The PDK used here is IHP SG13G2 with a modified .lib file: the timing, capacitance and power values were changed, while the .lef, .gds and wire RC files are unchanged. All results below are for the modified .lib, and differ from what the original PDK gives.

File: config.mk
export PLATFORM = ihp-sg13g2
export DESIGN_NAME = fetch_unit_flat
export DESIGN_NICKNAME = d
export VERILOG_FILES = /design/src/rtl/core_pkg.sv /design/src/rtl/fetch_unit_if.sv /design/src/rtl/fetch_unit_timer.sv /design/src/rtl/fetch_unit.sv /design/src/flat_wrapper.sv
export SDC_FILE = /design/constraint.sdc
export NUM_CORES = 1
export LEC_CHECK = 0
export BUFFER_PORTS_ARGS = -buffer_cell sg13g2_buf_2
export CAP_MARGIN = 40
export CORE_AREA = 20 20 177 180
export CTS_CLUSTER_DIAMETER = 150
export DETAILED_ROUTE_END_ITERATION = 8
export DIE_AREA = 0 0 197 200
export LIB_FILES = /design/modified/sg13g2_stdcell_typ_1p20V_25C.lib
export PLACE_DENSITY = 0.44
export SYNTH_ARGS = -nofsm -noshare
export SYNTH_HDL_FRONTEND = slang
export SYNTH_SLANG_ARGS = --single-unit
File: constraint.sdc
create_clock -name clk -period 1.2 [get_ports clk]
set_input_delay 0.18 -clock clk [delete_from_list [all_inputs] [get_ports clk]]
set_output_delay 0.18 -clock clk [all_outputs]
set_load 0.1 [all_outputs]
File: src/rtl/core_pkg.sv
// Shared core definitions: fetch FSM state encodings, fault cause codes and
// the instruction-alignment helper used by the fetch control and trap logic.
package core_pkg;

  typedef enum logic [1:0] {
    S_REQ   = 2'b00,
    S_VALID = 2'b01,
    S_FAULT = 2'b10
  } fetch_state_t;

  typedef enum logic [1:0] {
    CAUSE_NONE     = 2'b00,
    CAUSE_MISALIGN = 2'b01,
    CAUSE_TIMEOUT  = 2'b10
  } fault_cause_t;

  function automatic logic is_aligned(input logic [1:0] addr_lsb);
    return (addr_lsb == 2'b00);
  endfunction

endpackage

File: src/rtl/fetch_unit_if.sv
// Instruction-memory request/response bus between the fetch unit (master)
// and the instruction memory (slave).
interface fetch_unit_if;
  logic        imem_req;
  logic [31:0] imem_addr;
  logic        imem_ack;
  logic [31:0] imem_rdata;

  modport master (
    output imem_req,
    output imem_addr,
    input  imem_ack,
    input  imem_rdata
  );

  modport slave (
    input  imem_req,
    input  imem_addr,
    output imem_ack,
    output imem_rdata
  );
endinterface

File: src/rtl/fetch_unit_timer.sv
// Wait counter for an outstanding fetch; expired flags the last cycle an
// un-acked request may stay pending. The count saturates instead of wrapping.
module fetch_timer #(
  parameter int TIMEOUT = 16
) (
  input  logic clk,
  input  logic rst_n,
  input  logic clear,
  input  logic enable,
  output logic expired
);

  localparam int W = $clog2(TIMEOUT + 1);
  localparam logic [W-1:0] LAST  = W'(TIMEOUT - 1);
  localparam logic [W-1:0] LIMIT = W'(TIMEOUT);

  logic [W-1:0] count_r;

  // wait-cycle counter, cleared on ack/leave, saturating at the limit
  always_ff @(posedge clk) begin
    if (!rst_n) begin
      count_r <= {W{1'b0}};
    end else if (clear) begin
      count_r <= {W{1'b0}};
    end else if (enable && (count_r != LIMIT)) begin
      count_r <= count_r + W'(1);
    end else begin
      count_r <= count_r;
    end
  end

  assign expired = (count_r >= LAST);

endmodule

File: src/rtl/fetch_unit.sv
// Instruction fetch unit: issues one request per PC, latches the returned
// word for decode, and traps on fetch timeout or a misaligned next PC.
module fetch_unit
  import core_pkg::*;
#(
  parameter logic [31:0] RESET_PC = 32'h0000_0000,
  parameter int          TIMEOUT  = 16
) (
  input  logic               clk,
  input  logic               rst_n,
  input  logic [31:0]        pc_next,
  input  logic               retire,
  fetch_unit_if.master       imem,
  output logic [31:0]        pc,
  output logic [31:0]        instr,
  output logic               instr_valid,
  output logic               fetch_fault,
  output logic [1:0]         fault_cause
);

  fetch_state_t state_r;
  fetch_state_t state_nx_s;
  fault_cause_t cause_r;
  logic [31:0]  pc_r;
  logic [31:0]  instr_r;
  logic         expired_s;
  logic         req_s;
  logic         valid_s;
  logic         fault_s;
  logic         timer_en_s;
  logic         timer_clr_s;

  // Timer only runs while a request is pending and unanswered.
  assign timer_en_s  = (state_r == S_REQ) && !imem.imem_ack;
  assign timer_clr_s = (state_r != S_REQ) || imem.imem_ack;

  fetch_timer #(
    .TIMEOUT (TIMEOUT)
  ) u_timer (
    .clk     (clk),
    .rst_n   (rst_n),
    .clear   (timer_clr_s),
    .enable  (timer_en_s),
    .expired (expired_s)
  );

  // state register
  always_ff @(posedge clk) begin
    if (!rst_n) begin
      state_r <= S_REQ;
    end else begin
      state_r <= state_nx_s;
    end
  end

  // next-state logic; ack takes priority over the timeout
  always_comb begin
    state_nx_s = state_r;
    case (state_r)
      S_REQ: begin
        if (imem.imem_ack) begin
          state_nx_s = S_VALID;
        end else if (expired_s) begin
          state_nx_s = S_FAULT;
        end else begin
          state_nx_s = S_REQ;
        end
      end
      S_VALID: begin
        if (retire) begin
          state_nx_s = is_aligned(pc_next[1:0]) ? S_REQ : S_FAULT;
        end else begin
          state_nx_s = S_VALID;
        end
      end
      S_FAULT: state_nx_s = S_FAULT;
      default: state_nx_s = S_FAULT;
    endcase
  end

  // state-decoded outputs; the request is held low while reset is asserted
  always_comb begin
    req_s   = 1'b0;
    valid_s = 1'b0;
    fault_s = 1'b0;
    case (state_r)
      S_REQ:   req_s   = rst_n;
      S_VALID: valid_s = 1'b1;
      S_FAULT: fault_s = 1'b1;
      default: fault_s = 1'b1;
    endcase
  end

  // pc, instruction latch and fault cause
  always_ff @(posedge clk) begin
    if (!rst_n) begin
      pc_r    <= RESET_PC;
      instr_r <= 32'h0000_0000;
      cause_r <= CAUSE_NONE;
    end else begin
      case (state_r)
        S_REQ: begin
          if (imem.imem_ack) begin
            instr_r <= imem.imem_rdata;
          end else if (expired_s) begin
            cause_r <= CAUSE_TIMEOUT;
          end else begin
            instr_r <= instr_r;
          end
        end
        S_VALID: begin
          if (retire) begin
            // the faulting target is kept in pc so the trap can report it
            pc_r <= pc_next;
            if (!is_aligned(pc_next[1:0])) begin
              cause_r <= CAUSE_MISALIGN;
            end else begin
              cause_r <= cause_r;
            end
          end else begin
            pc_r <= pc_r;
          end
        end
        default: begin
          pc_r    <= pc_r;
          instr_r <= instr_r;
          cause_r <= cause_r;
        end
      endcase
    end
  end

  assign imem.imem_req  = req_s;
  assign imem.imem_addr = pc_r;
  assign pc             = pc_r;
  assign instr          = instr_r;
  assign instr_valid    = valid_s;
  assign fetch_fault    = fault_s;
  assign fault_cause    = cause_r;

endmodule

File: src/flat_wrapper.sv
// flat-port wrapper written by rule: the top's interface ports become plain ports
module fetch_unit_flat import core_pkg::*;
#(
  parameter logic [31:0] RESET_PC = 32'h0000_0000,
  parameter int          TIMEOUT  = 16
)
  (clk, rst_n, pc_next, retire, pc, instr, instr_valid, fetch_fault, fault_cause, imem_imem_req, imem_imem_addr, imem_imem_ack, imem_imem_rdata);
  fetch_unit_if imem_i ();
  input  logic clk;
  input  logic rst_n;
  input  logic [31:0] pc_next;
  input  logic retire;
  output logic [31:0] pc;
  output logic [31:0] instr;
  output logic instr_valid;
  output logic fetch_fault;
  output logic [1:0] fault_cause;
  output wire logic [$bits(imem_i.imem_req)-1:0] imem_imem_req;
  output wire logic [$bits(imem_i.imem_addr)-1:0] imem_imem_addr;
  input wire logic [$bits(imem_i.imem_ack)-1:0] imem_imem_ack;
  input wire logic [$bits(imem_i.imem_rdata)-1:0] imem_imem_rdata;
  assign imem_imem_req = imem_i.imem_req;
  assign imem_imem_addr = imem_i.imem_addr;
  assign imem_i.imem_ack = imem_imem_ack;
  assign imem_i.imem_rdata = imem_imem_rdata;
  fetch_unit #(.RESET_PC(RESET_PC), .TIMEOUT(TIMEOUT)) u_core (.clk(clk), .rst_n(rst_n), .pc_next(pc_next), .retire(retire), .imem(imem_i), .pc(pc), .instr(instr), .instr_valid(instr_valid), .fetch_fault(fetch_fault), .fault_cause(fault_cause));
endmodule
File: ihp-sg13g2_excerpts/config.mk
# Some lines of ihp-sg13g2/config.mk
# A value set with ?= is a default, which the design's own settings replace.
export DONT_USE_CELLS += \
sg13g2_lgcp_1 \
sg13g2_sighold \
sg13g2_slgcp_1 \
sg13g2_dfrbp_2
export IO_PLACER_V ?= Metal2
export IO_PLACER_H ?= Metal3
export MIN_ROUTING_LAYER    ?= Metal2
export MAX_ROUTING_LAYER    ?= Metal5
File: ihp-sg13g2_excerpts/tech.lef
# Some lines of ihp-sg13g2/lef/sg13g2_tech.lef
LAYER Metal1
  TYPE ROUTING ;
  DIRECTION HORIZONTAL ;
  PITCH 0.42 ;
  WIDTH 0.16 ;
END Metal1
LAYER Metal2
  TYPE ROUTING ;
  DIRECTION VERTICAL ;
  PITCH 0.48 ;
  WIDTH 0.20 ;
END Metal2
LAYER Metal3
  TYPE ROUTING ;
  DIRECTION HORIZONTAL ;
  PITCH 0.42 ;
  WIDTH 0.20 ;
END Metal3
LAYER Metal4
  TYPE ROUTING ;
  DIRECTION VERTICAL ;
  PITCH 0.48 ;
  WIDTH 0.20 ;
END Metal4
LAYER Metal5
  TYPE ROUTING ;
  DIRECTION HORIZONTAL ;
  PITCH 0.42 ;
  WIDTH 0.20 ;
END Metal5
# Some lines of ihp-sg13g2/lef/sg13g2_stdcell.lef
SITE CoreSite
  CLASS CORE ;
  SIZE 0.48 BY 3.78 ;
END CoreSite
File: ihp-sg13g2_excerpts/setRC.tcl
# Some lines of ihp-sg13g2/setRC.tcl
# kohm/um and pF/um, for estimates until the routed wires are extracted.
set_layer_rc -layer Metal2 -resistance 2.53519E-03 -capacitance 1.69121E-04
set_layer_rc -layer Metal3 -resistance 1.54329E-03 -capacitance 1.82832E-04
set_layer_rc -layer Metal4 -resistance 6.31424E-04 -capacitance 1.66454E-04
set_layer_rc -layer Metal5 -resistance 6.84051E-04 -capacitance 8.57431E-05
set_wire_rc -signal -resistance 2.07259E-03 -capacitance 1.73072E-04
set_wire_rc -clock -resistance 2.48603E-03 -capacitance 1.44812E-04
File: ihp-sg13g2_excerpts/modified/cells.lib
/* modified .lib: these are not the original PDK's values */
/* Excerpt of the modified library that the flow read. Cells: for some kinds of gate, the type with
   the most total area after synthesis of the first run. Some cells of the worst setup path after
   layout of the first run are included. Some of that path's arcs have their delay table, with only
   the index points near the path's slews and loads. The other tables are samples, cut to their
   first index points. Other cells, attributes and tables are omitted. */
/* /design/modified/sg13g2_stdcell_typ_1p20V_25C.lib (modified) */
library (sg13g2_stdcell_typ_1p20V_25C) {
  delay_model : table_lookup;
  capacitive_load_unit (1,pf);
  leakage_power_unit : "1pW";
  time_unit : "1ns";
  voltage_unit : "1V";
  nom_voltage : 1.2;
  power_lut_template (POWER_7x7ds1) {
    variable_1 : input_transition_time;
    variable_2 : total_output_net_capacitance;
  }
  lu_table_template (TIMING_DELAY_7x7ds1) {
    variable_1 : input_net_transition;
    variable_2 : total_output_net_capacitance;
  }
  power_lut_template (passive_POWER_7x1ds1) {
    variable_1 : input_transition_time;
  }
  cell (sg13g2_a21oi_1) {
    area : 9.072;
    cell_leakage_power : 68.6862;
    pin (Y) {
      direction : "output";
      function : "!((A1*A2)+B1)";
      timing () {
        related_pin : "A1";
        timing_sense : negative_unate;
        timing_type : combinational;
        cell_rise (TIMING_DELAY_7x7ds1) {
          index_1 ("0.0186, 0.0966");
          index_2 ("0.001, 0.0234");
          values ( \
            "0.0342444, 0.130453", \
            "0.0530329, 0.154148" \
          );
        }
      }
    }
    pin (A1) {
      direction : "input";
      capacitance : 0.00229058;
    }
    pin (A2) {
      direction : "input";
      capacitance : 0.00231761;
    }
    pin (B1) {
      direction : "input";
      capacitance : 0.0021875;
    }
  }
  cell (sg13g2_and2_1) {
    area : 9.072;
    cell_leakage_power : 77.0616;
    pin (X) {
      direction : "output";
      function : "(A*B)";
      timing () {
        related_pin : "B";
        timing_sense : positive_unate;
        timing_type : combinational;
        cell_rise (TIMING_DELAY_7x7ds1) {
          index_1 ("0.0186, 0.0966");
          index_2 ("0.001, 0.0234");
          values ( \
            "0.0446446, 0.0880154", \
            "0.0641227, 0.107991" \
          );
        }
      }
    }
    pin (A) {
      direction : "input";
      capacitance : 0.00241543;
    }
    pin (B) {
      direction : "input";
      capacitance : 0.00240931;
    }
  }
  cell (sg13g2_buf_1) {
    area : 7.2576;
    cell_leakage_power : 72.8092;
    pin (X) {
      direction : "output";
      function : "A";
      internal_power () {
        related_pin : "A";
        rise_power (POWER_7x7ds1) {
          index_1 ("0.0186, 0.0966");
          index_2 ("0.001, 0.0234");
          values ( \
            "0.00468582, 0.00502202", \
            "0.0044633, 0.00473887" \
          );
        }
      }
    }
    pin (A) {
      direction : "input";
      capacitance : 0.00205968;
    }
  }
  cell (sg13g2_buf_2) {
    area : 9.072;
    pin (X) {
      direction : "output";
      function : "A";
      timing () {
        related_pin : "A";
        timing_sense : positive_unate;
        timing_type : combinational;
        cell_rise (TIMING_DELAY_7x7ds1) {
          index_1 ("0.0186, 0.0966, 0.174");
          index_2 ("0.0468, 0.078, 0.1296, 0.216");
          values ( \
            "0.0681491, 0.0917822, 0.130636, 0.19565", \
            "0.0889504, 0.112558, 0.151384, 0.216273", \
            "0.102832, 0.126475, 0.16535, 0.230261" \
          );
        }
      }
    }
    pin (A) {
      direction : "input";
      capacitance : 0.00238353;
    }
  }
  cell (sg13g2_dfrbpq_1) {
    area : 48.9888;
    cell_leakage_power : 260.363;
    pin (Q) {
      direction : "output";
      function : "IQ";
      timing () {
        related_pin : "CLK";
        timing_sense : non_unate;
        timing_type : rising_edge;
        cell_fall (TIMING_DELAY_7x7ds1) {
          index_1 ("0.0186, 0.0966");
          index_2 ("0.001, 0.0234, 0.039");
          values ( \
            "0.104914, 0.1422, 0.165737", \
            "0.130488, 0.16786, 0.19149" \
          );
        }
      }
    }
    pin (CLK) {
      direction : "input";
      capacitance : 0.00238192;
      internal_power () {
        rise_power (passive_POWER_7x1ds1) {
          index_1 ("0.0186, 0.0966");
          values ( \
            "0.00972118, 0.00938124" \
          );
        }
      }
    }
    pin (D) {
      direction : "input";
      capacitance : 0.00122087;
    }
    pin (RESET_B) {
      direction : "input";
      capacitance : 0.00437453;
    }
    ff (IQ,IQN) {
      clear : "RESET_B'";
      clocked_on : "CLK";
      next_state : "D";
    }
  }
  cell (sg13g2_inv_1) {
    area : 5.4432;
    cell_leakage_power : 46.6224;
    pin (Y) {
      direction : "output";
      function : "!(A)";
      timing () {
        related_pin : "A";
        timing_sense : negative_unate;
        timing_type : combinational;
        cell_rise (TIMING_DELAY_7x7ds1) {
          index_1 ("0.0186, 0.0966");
          index_2 ("0.001, 0.0234");
          values ( \
            "0.0137783, 0.0568809", \
            "0.0266884, 0.0853439" \
          );
        }
      }
    }
    pin (A) {
      direction : "input";
      capacitance : 0.00189252;
    }
  }
  cell (sg13g2_mux2_1) {
    area : 18.144;
    cell_leakage_power : 135.486;
    pin (X) {
      direction : "output";
      function : "(!S*A0)+(S*A1)";
      timing () {
        related_pin : "A0";
        timing_sense : positive_unate;
        timing_type : combinational;
        cell_rise (TIMING_DELAY_7x7ds1) {
          index_1 ("0.0186, 0.0966, 0.174");
          index_2 ("0.001, 0.0234, 0.039");
          values ( \
            "0.0505456, 0.0957274, 0.124127", \
            "0.0732667, 0.118661, 0.147123", \
            "0.0887282, 0.134694, 0.163247" \
          );
        }
      }
      internal_power () {
        related_pin : "S";
        rise_power (POWER_7x7ds1) {
          index_1 ("0.0186, 0.0966, 0.174");
          index_2 ("0.001, 0.0234");
          values ( \
            "0.00490146, 0.00510698", \
            "0.00485213, 0.00504723", \
            "0.00483528, 0.00499215" \
          );
        }
      }
    }
    pin (A0) {
      direction : "input";
      capacitance : 0.00197419;
    }
    pin (A1) {
      direction : "input";
      capacitance : 0.00204807;
    }
    pin (S) {
      direction : "input";
      capacitance : 0.00358572;
    }
  }
  cell (sg13g2_nand3_1) {
    area : 9.072;
    cell_leakage_power : 44.4642;
    pin (Y) {
      direction : "output";
      function : "!(A*B*C)";
      timing () {
        related_pin : "A";
        timing_sense : negative_unate;
        timing_type : combinational;
        cell_rise (TIMING_DELAY_7x7ds1) {
          index_1 ("0.0186, 0.0966, 0.174");
          index_2 ("0.001, 0.0234, 0.039");
          values ( \
            "0.015115, 0.0527384, 0.0782493", \
            "0.0290836, 0.0780971, 0.104428", \
            "0.0360151, 0.0982486, 0.127614" \
          );
        }
      }
    }
    pin (A) {
      direction : "input";
      capacitance : 0.00195824;
    }
    pin (B) {
      direction : "input";
      capacitance : 0.00204645;
    }
    pin (C) {
      direction : "input";
      capacitance : 0.00202584;
    }
  }
  cell (sg13g2_nor2_1) {
    area : 7.2576;
    cell_leakage_power : 42.291;
    pin (Y) {
      direction : "output";
      function : "!(A+B)";
    }
    pin (A) {
      direction : "input";
      capacitance : 0.00209807;
    }
    pin (B) {
      direction : "input";
      capacitance : 0.00201415;
    }
  }
  cell (sg13g2_nor2_2) {
    area : 10.8864;
    pin (Y) {
      direction : "output";
      function : "!(A+B)";
      timing () {
        related_pin : "B";
        timing_sense : negative_unate;
        timing_type : combinational;
        cell_rise (TIMING_DELAY_7x7ds1) {
          index_1 ("0.0186, 0.0966, 0.174");
          index_2 ("0.001, 0.0234, 0.039");
          values ( \
            "0.0211214, 0.0675357, 0.098583", \
            "0.0350777, 0.0906046, 0.122349", \
            "0.0422593, 0.109897, 0.144449" \
          );
        }
      }
    }
    pin (A) {
      direction : "input";
      capacitance : 0.00400429;
    }
    pin (B) {
      direction : "input";
      capacitance : 0.00386698;
    }
  }
  cell (sg13g2_o21ai_1) {
    area : 9.072;
    cell_leakage_power : 72.1848;
    pin (Y) {
      direction : "output";
      function : "!((A1+A2)*B1)";
      timing () {
        related_pin : "A1";
        timing_sense : negative_unate;
        timing_type : combinational;
        cell_rise (TIMING_DELAY_7x7ds1) {
          index_1 ("0.0186, 0.0966, 0.174");
          index_2 ("0.001, 0.0234");
          values ( \
            "0.0481259, 0.161011", \
            "0.0686508, 0.184343", \
            "0.0819965, 0.204311" \
          );
        }
      }
    }
    pin (A1) {
      direction : "input";
      capacitance : 0.0030344;
    }
    pin (A2) {
      direction : "input";
      capacitance : 0.00300654;
    }
    pin (B1) {
      direction : "input";
      capacitance : 0.00288867;
    }
  }
  cell (sg13g2_or3_1) {
    area : 12.7008;
    cell_leakage_power : 64.6192;
    pin (X) {
      direction : "output";
      function : "(A+B+C)";
      timing () {
        related_pin : "A";
        timing_sense : positive_unate;
        timing_type : combinational;
        cell_rise (TIMING_DELAY_7x7ds1) {
          index_1 ("0.0186, 0.0966, 0.174");
          index_2 ("0.001, 0.0234, 0.039");
          values ( \
            "0.0535818, 0.109724, 0.146003", \
            "0.0875169, 0.143986, 0.180232", \
            "0.110588, 0.167964, 0.204178" \
          );
        }
      }
    }
    pin (A) {
      direction : "input";
      capacitance : 0.0018419;
    }
    pin (B) {
      direction : "input";
      capacitance : 0.00179462;
    }
    pin (C) {
      direction : "input";
      capacitance : 0.00170619;
    }
  }
  cell (sg13g2_tiehi) {
    area : 7.2576;
    cell_leakage_power : 39.4849;
    pin (L_HI) {
      direction : "output";
      function : "1";
    }
  }
  cell (sg13g2_xnor2_1) {
    area : 14.5152;
    cell_leakage_power : 179.186;
    pin (Y) {
      direction : "output";
      function : "!(A^B)";
      timing () {
        related_pin : "A";
        timing_sense : non_unate;
        timing_type : combinational;
        cell_rise (TIMING_DELAY_7x7ds1) {
          index_1 ("0.0186, 0.0966");
          index_2 ("0.001, 0.0234");
          values ( \
            "0.0462367, 0.158453", \
            "0.0696471, 0.185796" \
          );
        }
      }
    }
    pin (A) {
      direction : "input";
      capacitance : 0.00556557;
    }
    pin (B) {
      direction : "input";
      capacitance : 0.00503743;
    }
  }
}
The following results are with the modified .lib, not the original.
**Word-level counts from Yosys, hierarchy flattened**

Index checks and enable logic that the tools add are counted.

- $lt $le $gt $ge: 1
- Reduce and logical (&&, ||, !) cells: 13
- Mux-type cells: 13
- Divide/modulo/power cells: 0
- Bitwise logic cells: 1
- Multiply operators: 0
- Equal/unequal tests: 6
- Add/sub/neg operators: 1
- Shifts and indexed selects: 0

Operators with widths:

| cell | count |
|---|---|
| $mux 2 | 8 |
| $pmux 2 s2 | 2 |
| $ne 2x2->1 const B | 3 |
| $add 5x1->5 const B | 1 |
| $ge 5x4->1 const B | 1 |
| $ne 5x5->1 const B | 1 |
| $reduce_and 5->1 | 1 |
| $logic_not 2->1 | 2 |
| $reduce_and 2->1 | 2 |
| $reduce_bool 2->1 | 2 |
| $reduce_or 2->1 | 2 |
| $mux 1 | 3 |
| $eq 2x1->1 const B | 1 |
| $logic_and 1x1->1 | 2 |
| $ne 2x1->1 const B | 1 |
| $logic_not 1->1 | 1 |
| $logic_or 1x1->1 | 1 |
| $not 1->1 | 1 |

- Memory bits (writable): 0
- Output and inout port bits: 101
- Bits in latches: 0
- Memories: 0
- ROM bits: 0
- Register bits: 73
- Logic and storage cells: 40

**Depth between registers and ports, before layout**

Gate-level depths: netlist of the first run.

- Depth in word-level cells: 4
- Gate-level depth with buffers: 6
- Gate-level depth less buffers: 4

**Modules after synthesis**

From an unflattened synthesis of the first run, not the netlist that was laid out.

- Cell total of the unflattened synthesis: 378
- Area total of the unflattened synthesis: 6,428.4 um2

By module, submodules not included:

| module | seq. area each (um2) | cells each | instances | area an instance (um2) |
|---|---|---|---|---|
| fetch_unit | 3,331.2 | 349 | 1 | 5,949.4 |
| fetch_timer | 244.9 | 29 | 1 | 479.0 |

**Worst setup path before layout of the first run**

OpenSTA, ideal clock, no wires.

- Path type: register to register
- Start point: register u_core.state_r[1]
- End point: register u_core.state_r[0]
- Data required time: 1.119 ns
- Arrival time: 0.890 ns
- Clock period less this slack: 0.970 ns
- Cell stages (with the launch flop): 4
- Path slack: 0.230 ns
- Path through: dfrbpq_1 -> nor2b_1 -> nand2b_1 -> a21oi_1

- Cells in the longest elaborated chain, start to end: 2
- Elaborated cells between the ends (all ways): 3
- Classes of those cells: eq/ne (1); mux (1); reduce/logical (1)

Ends and longest elaborated chain:

| element | RTL line | source |
|---|---|---|
| start: declaration | fetch_unit.sv:21 | `fetch_state_t state_r;` |
| start signal: assignment | fetch_unit.sv:52 | `state_r <= state_nx_s;` |
| $eq 2x1->1 or $logic_not 2->1 (tied branches) | fetch_unit.sv:59 | `case (state_r)` |
| $pmux 2 s2 * | fetch_unit.sv:59 |  |

Every way passes the cells marked *; elsewhere a longest branch is shown, timed or not.
A chain may end at the register's enable or synchronous reset.

**Worst setup path after layout of the first run**

- Start point: register u_core.state_r[1]
- End point: output port imem_imem_req

- Cells in the longest elaborated chain, start to end: 2

Ends and longest elaborated chain:

| element | RTL line | source |
|---|---|---|
| $logic_not 2->1 | fetch_unit.sv:86 | `case (state_r)` |
| $mux 1 | fetch_unit.sv:86 |  |
| end: declaration | flat_wrapper.sv:18 | `output wire logic [$bits(imem_i.imem_req)-1:0] imem_imem_req;` |

Every way passes these cells.

**Use of the excerpt's cells after synthesis of the first run**

Cells by type:

| cell | count | area (um2) |
|---|---|---|
| dfrbpq_1 | 73 | 3,576.2 |
| mux2_1 | 34 | 616.9 |
| buf_1 | 48 | 348.4 |
| and2_1 | 35 | 317.5 |
| a21oi_1 | 32 | 290.3 |
| nand3_1 | 32 | 290.3 |
| nor2_1 | 7 | 50.8 |
| xnor2_1 | 2 | 29.0 |
| o21ai_1 | 3 | 27.2 |
| inv_1 | 4 | 21.8 |
| or3_1 | 1 | 12.7 |
| nor2_2 | 1 | 10.9 |
| tiehi | 1 | 7.3 |
| other types (14) | 50 | 482.6 |
| all cells | 323 | 6,081.9 |

**Cell delays on the worst setup path of the routed design of the first run**

Extracted parasitics: loads include the wires, and delays are computed at the effective capacitance, not at the whole load.

- Path type: register to output
- Clock arrival at the launching flip-flop: 0.1394 ns

Arc by arc:

| cell | arc | transitions | input wire delay (ns) | slew at the input (ns) | output load (pF) | cell delay (ns) | output arrival (ns) |
|---|---|---|---|---|---|---|---|
| dfrbpq_1 | CLK to Q | rise to fall | 0.0000 | 0.0121 | 0.0291 | 0.1484 | 0.2878 |
| nor2_2 | B to Y | fall to rise | 0.0006 | 0.0646 | 0.0208 | 0.0749 | 0.3633 |
| and2_1 | B to X | rise to rise | 0.0002 | 0.0720 | 0.0079 | 0.0714 | 0.4349 |
| buf_2 | A to X | rise to rise | 0.0000 | 0.0281 | 0.1092 | 0.1155 | 0.5505 |

- Arrival time: 0.5538 ns
- Data required time: 1.0200 ns
- Path slack: 0.4662 ns

The following results are with the modified .lib, not the original.
==> results of run 1 <==
per-stage QoR:
step                total power [mW]  hold slack (ps)
floorplan                       3.80              176
global placement                4.02              182
detailed placement              4.03              184
CTS                             6.55              119
global route                    6.74             81.9
finish                          6.48              130
report_power, final:
| group | internal [mW] | switching, mW | total, mW |
|---|---|---|---|
| Clock | 1.71 | 0.762 | 2.47 |
| Combinational | 0.188 | 0.729 | 0.917 |
| Sequential | 3.04 | 0.0417 | 3.09 |
worst max path at each step:
stage / slack [ps] / endpoint
finish: 470 / imem_imem_req
detailed placement: 410 / u_core.imem.imem_addr[12]
global route: 370 / u_core.instr[5]
CTS: 450 / imem_imem_req
floorplan: 230 / u_core.state_r[0]
global placement: 450 / u_core.imem.imem_addr[12]
worst max-delay path: cells and delay by family (launching register included):
family	cells	cell delay [ps]
simple gates	2	140
flops	1	150
buf+inv	1	120
layer usage:
| metal | routed length (um) | part of all wire | GRT usage |
|---|---|---|---|
| Metal2 | 6970 | 0.48 | 0.109 |
| Metal3 | 7560 | 0.52 | 0.0942 |
| Metal4 | 14 | 0.00096 | 0 |
| Metal5 | 0 | 0 | 0 |
sequential cells by signal (all words and copies together), names as in the netlist:
name and count:
u_core.imem.imem_addr 32, u_core.instr 32, u_core.u_timer.count_r 5, u_core.fault_cause 2, u_core.state_r 2
area by class of cell:
cell class | instances | area (um^2) | area share
repair buffers | 197 | 1730 | 0.199
tie cells | 73 | 530 | 0.0608
inverters | 4 | 21.8 | 0.00250
clock buffers | 24 | 813 | 0.0932
multi-input cells | 193 | 2040 | 0.234
flip-flops and latches | 73 | 3580 | 0.410
cell families (layout without fill, tap and decap cells):
group,Yosys count,after routing
AND/OR/NAND/NOR,118,118
flip-flops,73,73
buffers and inverters,56,225
AO/OA/AOI/OAI,37,37
multiplexers,34,34
XOR/XNOR,4,4
other,1,73
synthesized netlist by cell type (2+ instances only):
| cell | instances | share of area |
|---|---|---|
| dfrbpq_1 | 73 | 0.59 |
| nand3_1 | 32 | 0.048 |
| nand2_1 | 32 | 0.038 |
| nor3_1 | 2 | 0.0030 |
| xor2_1 | 2 | 0.0048 |
| buf_1 | 48 | 0.057 |
| a21oi_1 | 32 | 0.048 |
| mux2_1 | 34 | 0.10 |
| xnor2_1 | 2 | 0.0048 |
| buf_8 | 3 | 0.012 |
| nor4_1 | 2 | 0.0036 |
| inv_1 | 4 | 0.0036 |
| and2_1 | 35 | 0.052 |
| o21ai_1 | 3 | 0.0045 |
| nor2_1 | 7 | 0.0084 |
==> flow_metrics.py, run 1 <==
metrics = {
    "floorplanning": {
        "fp.dieH_um": 200,
        "core_um2": 24300,
        "start_util": 0.251,
        "design.portCount": 169,
        "tap_cells": 0,
        "die_area_um2": 39400,
        "die_w_um": 197,
        "num_rows": 41,
    },
    "worst_setup_path": {
        "cell_depth_of_the_worst_flop_to_flop_path": 7,
        "slowest_delay_ps": 150,
        "critical_path.reg2reg.startpoint": "u_core.state_r[1]",
        "timing_worst_setup_path_type": "reg2out",
        "cell_at_the_slowest_stage_of_the_critical_path": "dfrbpq_1",
        "worst-endpoint-required_ps": 1020,
        "worst_setup_path_start_kind": "register",
        "setup.worst_path.end_class": "primary output",
        "path_max_fanout": 8,
        "cp_cell_sequence": "nor2_2 -> and2_1 -> buf_2",
        "data_arrival_time_of_the_critical_path_ps": 550,
        "startpoint_of_the_most_critical_setup_path": "u_core.state_r[1]",
        "regToRegSetupSlack_ps": 480,
        "rr_endpoint": "u_core.instr[5]",
    },
    "layout": {
        "post_route_cells_drive_above_1_share": 0.348,
        "diodes": 0,
        "layout.core_utilization": 0.359,
        "final.fill_count": 1598,
        "areaGrowthSynthToFinish_pct": 43.3,
        "finish.net_count": 627,
        "top_library_cells_by_usage_in_the_layout_fill_and_taps_aside": "buf_2 (175), dfrbpq_1 (73), tiehi (73)",
        "layout_commonest_cell": "buf_2",
        "finalNonFillerCells": 564,
        "final_cell_area_um2": 8720,
    },
    "timing": {
        "finClkSkew_ps": 11.0,
        "slew_violations": 0,
        "max_slew_margin": 0.906,
        "setup-tns-final_ps": 0,
        "drv_fanout": 1,
        "timing.final.crit_period_ps": 734,
        "worst_pin_slew_ps": 236,
        "setup_viol": 0,
        "unrepaired_setup_endpoints_after_global_routing": "false",
        "fmaxAchievable_mhz": 1360,
        "post-route-period-util": 0.611,
        "worst_case_setup_margin_in_the_final_layout_ps": 466,
        "final_hold_viol_count": 0,
    },
    "status": {
        "status": "finished, violations left",
        "failed_checks": "fanout limit",
    },
    "global_routing": {
        "number_of_antenna_violations_at_the_first_check_in_global_routing": 0,
        "total_grt_overflow": 0,
        "vias_in_the_first_global_route": 3066,
        "grt_max_degree": 17,
        "overall_routing_resource_usage": 0.0506,
        "first_pass_grt_wire_length_um": 21600,
    },
    "logic_synthesis": {
        "post_synth.cell_area_avg_um2": 18.8,
        "synth_seq_area_share": 0.588,
        "yosys.area_share.xor_xnor": 0.00955,
        "synthesized_area_fraction_occupied_by_ao_oa_aoi_and_oai_cells": 0.0570,
        "yosys_most_used_dff": "dfrbpq_1",
        "synthesized_instance_count": 323,
        "ys_ff_latch": 73,
        "yosys-mux-area-fraction": 0.101,
        "synth_cell_types": 27,
        "post_synth_and_or_nand_nor_area_fraction": 0.168,
        "synth_comb_area_leader": "simple AND/OR/NAND/NOR gates",
        "synth.cell_area_um2": 6080,
        "synth.yosys.warnings": 1,
    },
    "place": {
        "numPortBuffers": 168,
        "detailedPlacementHpwl_um": 12000,
        "place_area_um2": 7910,
        "placed_cells": 540,
        "gp_congestion": 0.577,
        "pre_cts_ws_ps": 414,
    },
    "cts": {
        "clk_transition_reported_paths_ps": 10,
        "cts_tree": "done",
        "postCtsSetupRepairBufs": 0,
        "cts_inserted_buffers": 17,
        "tritoncts_num_sinks": 73,
        "insertion_delay_ps": 150,
        "cts_hold_buf": 0,
        "post_cts.resized_instances": 0,
        "ctsRootBufferMaster": "buf_8",
        "cts.path.max_buffers": 2,
        "htreeDepth": 4,
    },
    "power": {
        "cellLeakagePower_nw": 681,
        "pwr_density_cell_nw_per_um2": 743,
        "worst_ir_drop_vdd_uv": 9930,
    },
    "worst_hold_path": {
        "hp-start": "imem_imem_rdata[4]",
        "timing.hold.worst_path_depth": 3,
        "timing.hold.worst.class": "in2reg",
        "worst_hold_path.endpoint": "u_core.instr[4]",
    },
    "routing": {
        "detail_route.vias_per_cell": 4.74,
        "vias": 2671,
        "drt-wirelength-per-cell_um": 25.8,
        "detailedRoute.firstIterationViolations": 84,
        "finalWirelength_um": 14500,
        "antenna_violating_nets_remaining": 0,
        "drt_drc_violations_left": 0,
        "drt_pass1_iterations": 4,
    },
    "flow_run": {
        "max_cap_violations": 0,
    },
}
(Power assumes the default switching activity.)
==> inputs of run 2 (changes only) <==
==> constraint.sdc (replaced) <==
create_clock -name clk -period 0.8 [get_ports clk]
set_input_delay 0.12 -clock clk [delete_from_list [all_inputs] [get_ports clk]]
set_output_delay 0.12 -clock clk [all_outputs]
set_load 0.1 [all_outputs]
The following results are with the modified .lib, not the original.
==> flow_metrics.py, run 2 (synthesized netlist as in run 1, its figures left out) <==
metrics = {
    "status": {
        "status": "finished, violations left",
        "failed_checks": "fanout limit",
    },
    "global_routing": {
        "first_pass_grt_wire_length_um": 22000,
        "overall_routing_resource_usage": 0.0517,
        "total_grt_overflow": 0,
        "vias_in_the_first_global_route": 3110,
        "number_of_antenna_violations_at_the_first_check_in_global_routing": 0,
        "grt_max_degree": 17,
    },
    "floorplanning": {
        "fp.dieH_um": 200,
        "num_rows": 41,
        "die_area_um2": 39400,
        "start_util": 0.251,
        "die_w_um": 197,
        "core_um2": 24300,
        "tap_cells": 0,
        "design.portCount": 169,
    },
    "cts": {
        "cts.path.max_buffers": 2,
        "htreeDepth": 4,
        "ctsRootBufferMaster": "buf_8",
        "clk_transition_reported_paths_ps": 10,
        "cts_inserted_buffers": 17,
        "cts_hold_buf": 0,
        "cts_tree": "done",
        "tritoncts_num_sinks": 73,
        "postCtsSetupRepairBufs": 0,
        "post_cts.resized_instances": 0,
        "insertion_delay_ps": 150,
    },
    "timing": {
        "drv_fanout": 1,
        "max_slew_margin": 0.949,
        "setup_viol": 0,
        "finClkSkew_ps": 6.76,
        "final_hold_viol_count": 0,
        "unrepaired_setup_endpoints_after_global_routing": "false",
        "setup-tns-final_ps": 0,
        "hold_ws_ps": 75.7,
        "timing.final.crit_period_ps": 657,
        "slew_violations": 0,
        "worst_pin_slew_ps": 128,
        "fmaxAchievable_mhz": 1520,
        "post-route-period-util": 0.821,
    },
    "worst_setup_path": {
        "timing_worst_setup_path_type": "reg2out",
        "worst-endpoint-required_ps": 680,
        "path_max_fanout": 8,
        "data_arrival_time_of_the_critical_path_ps": 540,
        "worst_setup_path_start_kind": "register",
        "setup.worst_path.end_class": "primary output",
    },
    "routing": {
        "drt_pass1_iterations": 4,
        "antenna_violating_nets_remaining": 0,
        "wl_metal3_um": 8290,
        "detailedRoute.firstIterationViolations": 65,
        "drt_drc_violations_left": 0,
        "vias": 2752,
        "metal4WireLength_um": 9,
        "wl_metal2_um": 6710,
        "detail_route.vias_per_cell": 4.86,
        "drt-wirelength-per-cell_um": 26.5,
        "top_signal_layer_used": "Metal4",
        "finalWirelength_um": 15000,
    },
    "power": {
        "worst_ir_drop_vdd_uv": 9060,
        "pwr_density_cell_nw_per_um2": 1120,
        "cellLeakagePower_nw": 683,
    },
    "layout": {
        "diodes": 0,
        "finish.net_count": 629,
        "areaGrowthSynthToFinish_pct": 43.7,
        "top_library_cells_by_usage_in_the_layout_fill_and_taps_aside": "buf_2 (176), dfrbpq_1 (73), tiehi (73)",
        "post_route_cells_drive_above_1_share": 0.352,
        "layout_commonest_cell": "buf_2",
    },
    "place": {
        "detailedPlacementHpwl_um": 12300,
        "numPortBuffers": 168,
        "gp_congestion": 0.571,
    },
    "worst_hold_path": {
        "timing.hold.worst.class": "in2reg",
    },
    "flow_run": {
        "max_cap_violations": 0,
    },
}
run 2: report_power, final:
part | internal [mW] | total, mW | switching, mW
Combinational | 0.286 | 1.39 | 1.11
Clock | 2.57 | 3.74 | 1.18
Sequential | 4.57 | 4.63 | 0.0623
run 2: layout make-up:
cell class	instances	area, um^2
fillers	1582	15500
flip-flops and latches	73	3580
multi-input cells	193	2050
repair buffers	199	1750
clock buffers	24	813
tie cells	73	530
inverters	4	21.8
run 2: worst paths after layout:
path / cells after the start / slack [ps] / startpoint / end
setup / recovery: 3 / 140 / u_core.state_r[1] / imem_imem_req
hold / removal: 3 / 80 / imem_imem_rdata[26] / u_core.instr[26]
setup reg to reg: 5 / 180 / u_core.state_r[1] / u_core.imem.imem_addr[12]
hold reg to reg: 2 / 180 / u_core.instr[3] / u_core.instr[3]
run 2: per-layer routing:
metal,up-vias,GRT usage
Metal1,1522,-
Metal2,1224,0.107
Metal3,6,0.100
Metal4,0,0
Metal5,-,0
run 2: worst max-delay path, cell delays in order, from the launching register on:
cell      delay [ps]
dfrbpq_1         150
nor2_2            60
and2_2            70
buf_2            110
run 2: stage by stage:
step | util | instance area, um^2 | power (mW) | worst slack, ps | cells
floorplan | - | 6610 | 5.70 | 47.2 | 395
global placement | 0.327 | 7930 | 6.05 | 188 | 542
detailed placement | 0.327 | 7930 | 6.05 | 160 | 542
CTS | 0.360 | 8740 | 9.88 | 129 | 566
global route | 0.360 | 8740 | 10.1 | 107 | 566
finish | 0.360 | 8740 | 9.76 | 143 | 566
==> inputs of run 3 (changes only) <==
--- a/config.mk
+++ b/config.mk
@@ -5,6 +5,7 @@
 export SDC_FILE = /design/constraint.sdc
 export NUM_CORES = 1
 export LEC_CHECK = 0
+export ABC_AREA = 1
 export BUFFER_PORTS_ARGS = -buffer_cell sg13g2_buf_2
 export CAP_MARGIN = 40
 export CORE_AREA = 20 20 177 180
The following results are with the modified .lib, not the original.
==> flow_metrics.py, run 3 <==
metrics = {
    "cts": {
        "postCtsSetupRepairBufs": 0,
        "tritoncts_num_sinks": 73,
        "cts_hold_buf": 0,
        "ctsRootBufferMaster": "buf_8",
        "cts.path.max_buffers": 2,
        "htreeDepth": 4,
        "insertion_delay_ps": 140,
        "cts_inserted_buffers": 17,
        "post_cts.resized_instances": 0,
        "cts_tree": "done",
        "clk_transition_reported_paths_ps": 10,
    },
    "logic_synthesis": {
        "yosys_most_used_dff": "dfrbpq_1",
        "synthesized_instance_count": 373,
        "synth.cell_area_um2": 6070,
        "synth_top_cells_by_count": "dfrbpq_1 (73), inv_1 (73), a21oi_1 (65)",
        "synthDominantCellAreaShare": 0.590,
        "ys_ff_latch": 73,
        "synth_seq_area_share": 0.590,
        "synth.yosys.warnings": 1,
        "post_synth.cell_area_avg_um2": 16.3,
        "synth_cell_types": 23,
        "synth_area_leaders": "dfrbpq_1 (59%), a21oi_1 (9.7%), o21ai_1 (9.6%)",
        "synthDominantAreaCellType": "dfrbpq_1",
    },
    "power": {
        "pwr_density_cell_nw_per_um2": 1280,
        "p_sw_mw": 3.39,
        "power_mw": 11.2,
        "cellLeakagePower_nw": 684,
        "swShare": 0.304,
        "pwr-share-comb": 0.228,
        "seq_power_share": 0.439,
        "p_int_mw": 7.77,
        "clock_power_share": 0.333,
        "worst_ir_drop_vdd_uv": 8490,
    },
    "status": {
        "failed_checks": "fanout limit",
        "status": "finished, violations left",
    },
    "timing": {
        "drv_fanout": 1,
        "unrepaired_setup_endpoints_after_global_routing": "false",
        "slew_violations": 0,
        "timing.final.crit_period_ps": 604,
        "post-route-period-util": 0.755,
        "setup-tns-final_ps": 0,
        "setup_viol": 0,
        "final_hold_viol_count": 0,
        "max_slew_margin": 0.944,
        "worst_pin_slew_ps": 141,
        "fmaxAchievable_mhz": 1660,
        "finClkSkew_ps": 1.33,
    },
    "worst_setup_path": {
        "worst_setup_path_start_kind": "register",
        "path_max_fanout": 6,
        "slowest_delay_ps": 140,
        "data_arrival_time_of_the_critical_path_ps": 480,
        "setup.worst_path.end_class": "primary output",
        "cp_cell_sequence": "nor3_2 -> buf_2",
        "worst-endpoint-required_ps": 680,
        "timing_worst_setup_path_type": "reg2out",
        "cell_at_the_slowest_stage_of_the_critical_path": "dfrbpq_1",
    },
    "routing": {
        "finalWirelength_um": 14900,
        "drt-wirelength-per-cell_um": 24.0,
        "detail_route.vias_per_cell": 4.64,
        "drt_pass1_iterations": 4,
        "drt_drc_violations_left": 0,
        "detailedRoute.firstIterationViolations": 87,
        "vias": 2886,
        "antenna_violating_nets_remaining": 0,
    },
    "floorplanning": {
        "die_area_um2": 39400,
        "fp.dieH_um": 200,
        "start_util": 0.250,
        "tap_cells": 0,
        "num_rows": 41,
        "design.portCount": 169,
        "die_w_um": 197,
        "core_um2": 24300,
    },
    "layout": {
        "post_route_cells_drive_above_1_share": 0.328,
        "final.fill_count": 1611,
        "areaGrowthSynthToFinish_pct": 43.3,
        "finish.net_count": 685,
        "top_library_cells_by_usage_in_the_layout_fill_and_taps_aside": "buf_2 (178), inv_1 (73), dfrbpq_1 (73), tiehi (73), a21oi_1 (65)",
        "layout_commonest_cell": "buf_2",
        "seqCellArea_um2": 3580,
        "diodes": 0,
        "multiInputGateArea_um2": 1530,
    },
    "place": {
        "detailedPlacementHpwl_um": 12600,
        "numPortBuffers": 168,
        "gp_congestion": 0.549,
    },
    "global_routing": {
        "first_pass_grt_wire_length_um": 21700,
        "total_grt_overflow": 0,
        "overall_routing_resource_usage": 0.0511,
        "number_of_antenna_violations_at_the_first_check_in_global_routing": 0,
        "vias_in_the_first_global_route": 3078,
        "grt_max_degree": 17,
    },
    "worst_hold_path": {
        "timing.hold.worst.class": "in2reg",
    },
    "flow_run": {
        "max_cap_violations": 0,
    },
}
[run 3: worst paths after layout]
kind              cells after the start                 startpoint                        end  slack, ps
setup / recovery                      2          u_core.state_r[1]              imem_imem_req        200
hold / removal                        3                 pc_next[8]   u_core.imem.imem_addr[8]        100
setup reg to reg                      6          u_core.state_r[1]           u_core.instr[25]        210
hold reg to reg                       1  u_core.u_timer.count_r[0]  u_core.u_timer.count_r[0]        180
[run 3: through the flow]
stage,setup slack (ps),instance area [um^2],instances,hold slack (ps),util
2_1_floorplan,5.59,6600,445,160,-
3_3_place_gp,219,7880,598,174,0.325
3_5_place_dp,195,7880,598,176,0.325
4_1_cts,173,8690,622,87.8,0.359
5_1_grt,150,8690,622,89.5,0.359
6_report,196,8690,622,105,0.359
[run 3: kinds of logic (layout without fill, tap and decap cells)]
| logic type | Yosys count | in the layout | share of synthesized area |
|---|---|---|---|
| DFF | 73 | 73 | 0.590 |
| and+or+nand+nor | 41 | 41 | 0.0583 |
| AOI/OAI and AO/OA | 129 | 129 | 0.193 |
| buffers and inverters | 129 | 306 | 0.158 |
| other | 1 | 73 | 0.00120 |
[run 3: power groups by stage]
| stage | registers [mW] | clock network, mW | logic, mW |
|---|---|---|---|
| 2_1_floorplan | 6.04 | 0 | 0.924 |
| 3_3_place_gp | 4.91 | 0 | 2.57 |
| 3_5_place_dp | 4.93 | 0 | 2.57 |
| 4_1_cts | 4.91 | 3.82 | 2.57 |
| 5_1_grt | 4.94 | 3.97 | 2.69 |
| 6_report | 4.90 | 3.71 | 2.55 |
[run 3: area by class of cell]
type,count,area share
clock buffers,24,0.0935
inverters,75,0.0478
multi-input cells,170,0.176
flip-flops and latches,73,0.411
tie cells,73,0.0609
repair buffers,207,0.210
[run 3: critical path: cells and delay by family (launching register included)]
kind / cells / cell delay [ps]
buffers and inverters: 1 / 120
flip-flops: 1 / 140
AND/OR/NAND/NOR: 1 / 80
[run 3: metal layers]
layer   GRT usage  up-vias  share of wire  routed length (um)
Metal1          -     1641              -                   -
Metal2      0.128     1245           0.56                8370
Metal3     0.0820        0           0.44                6550
Metal4          0        0              0                   0
Metal5          0        -              0                   0
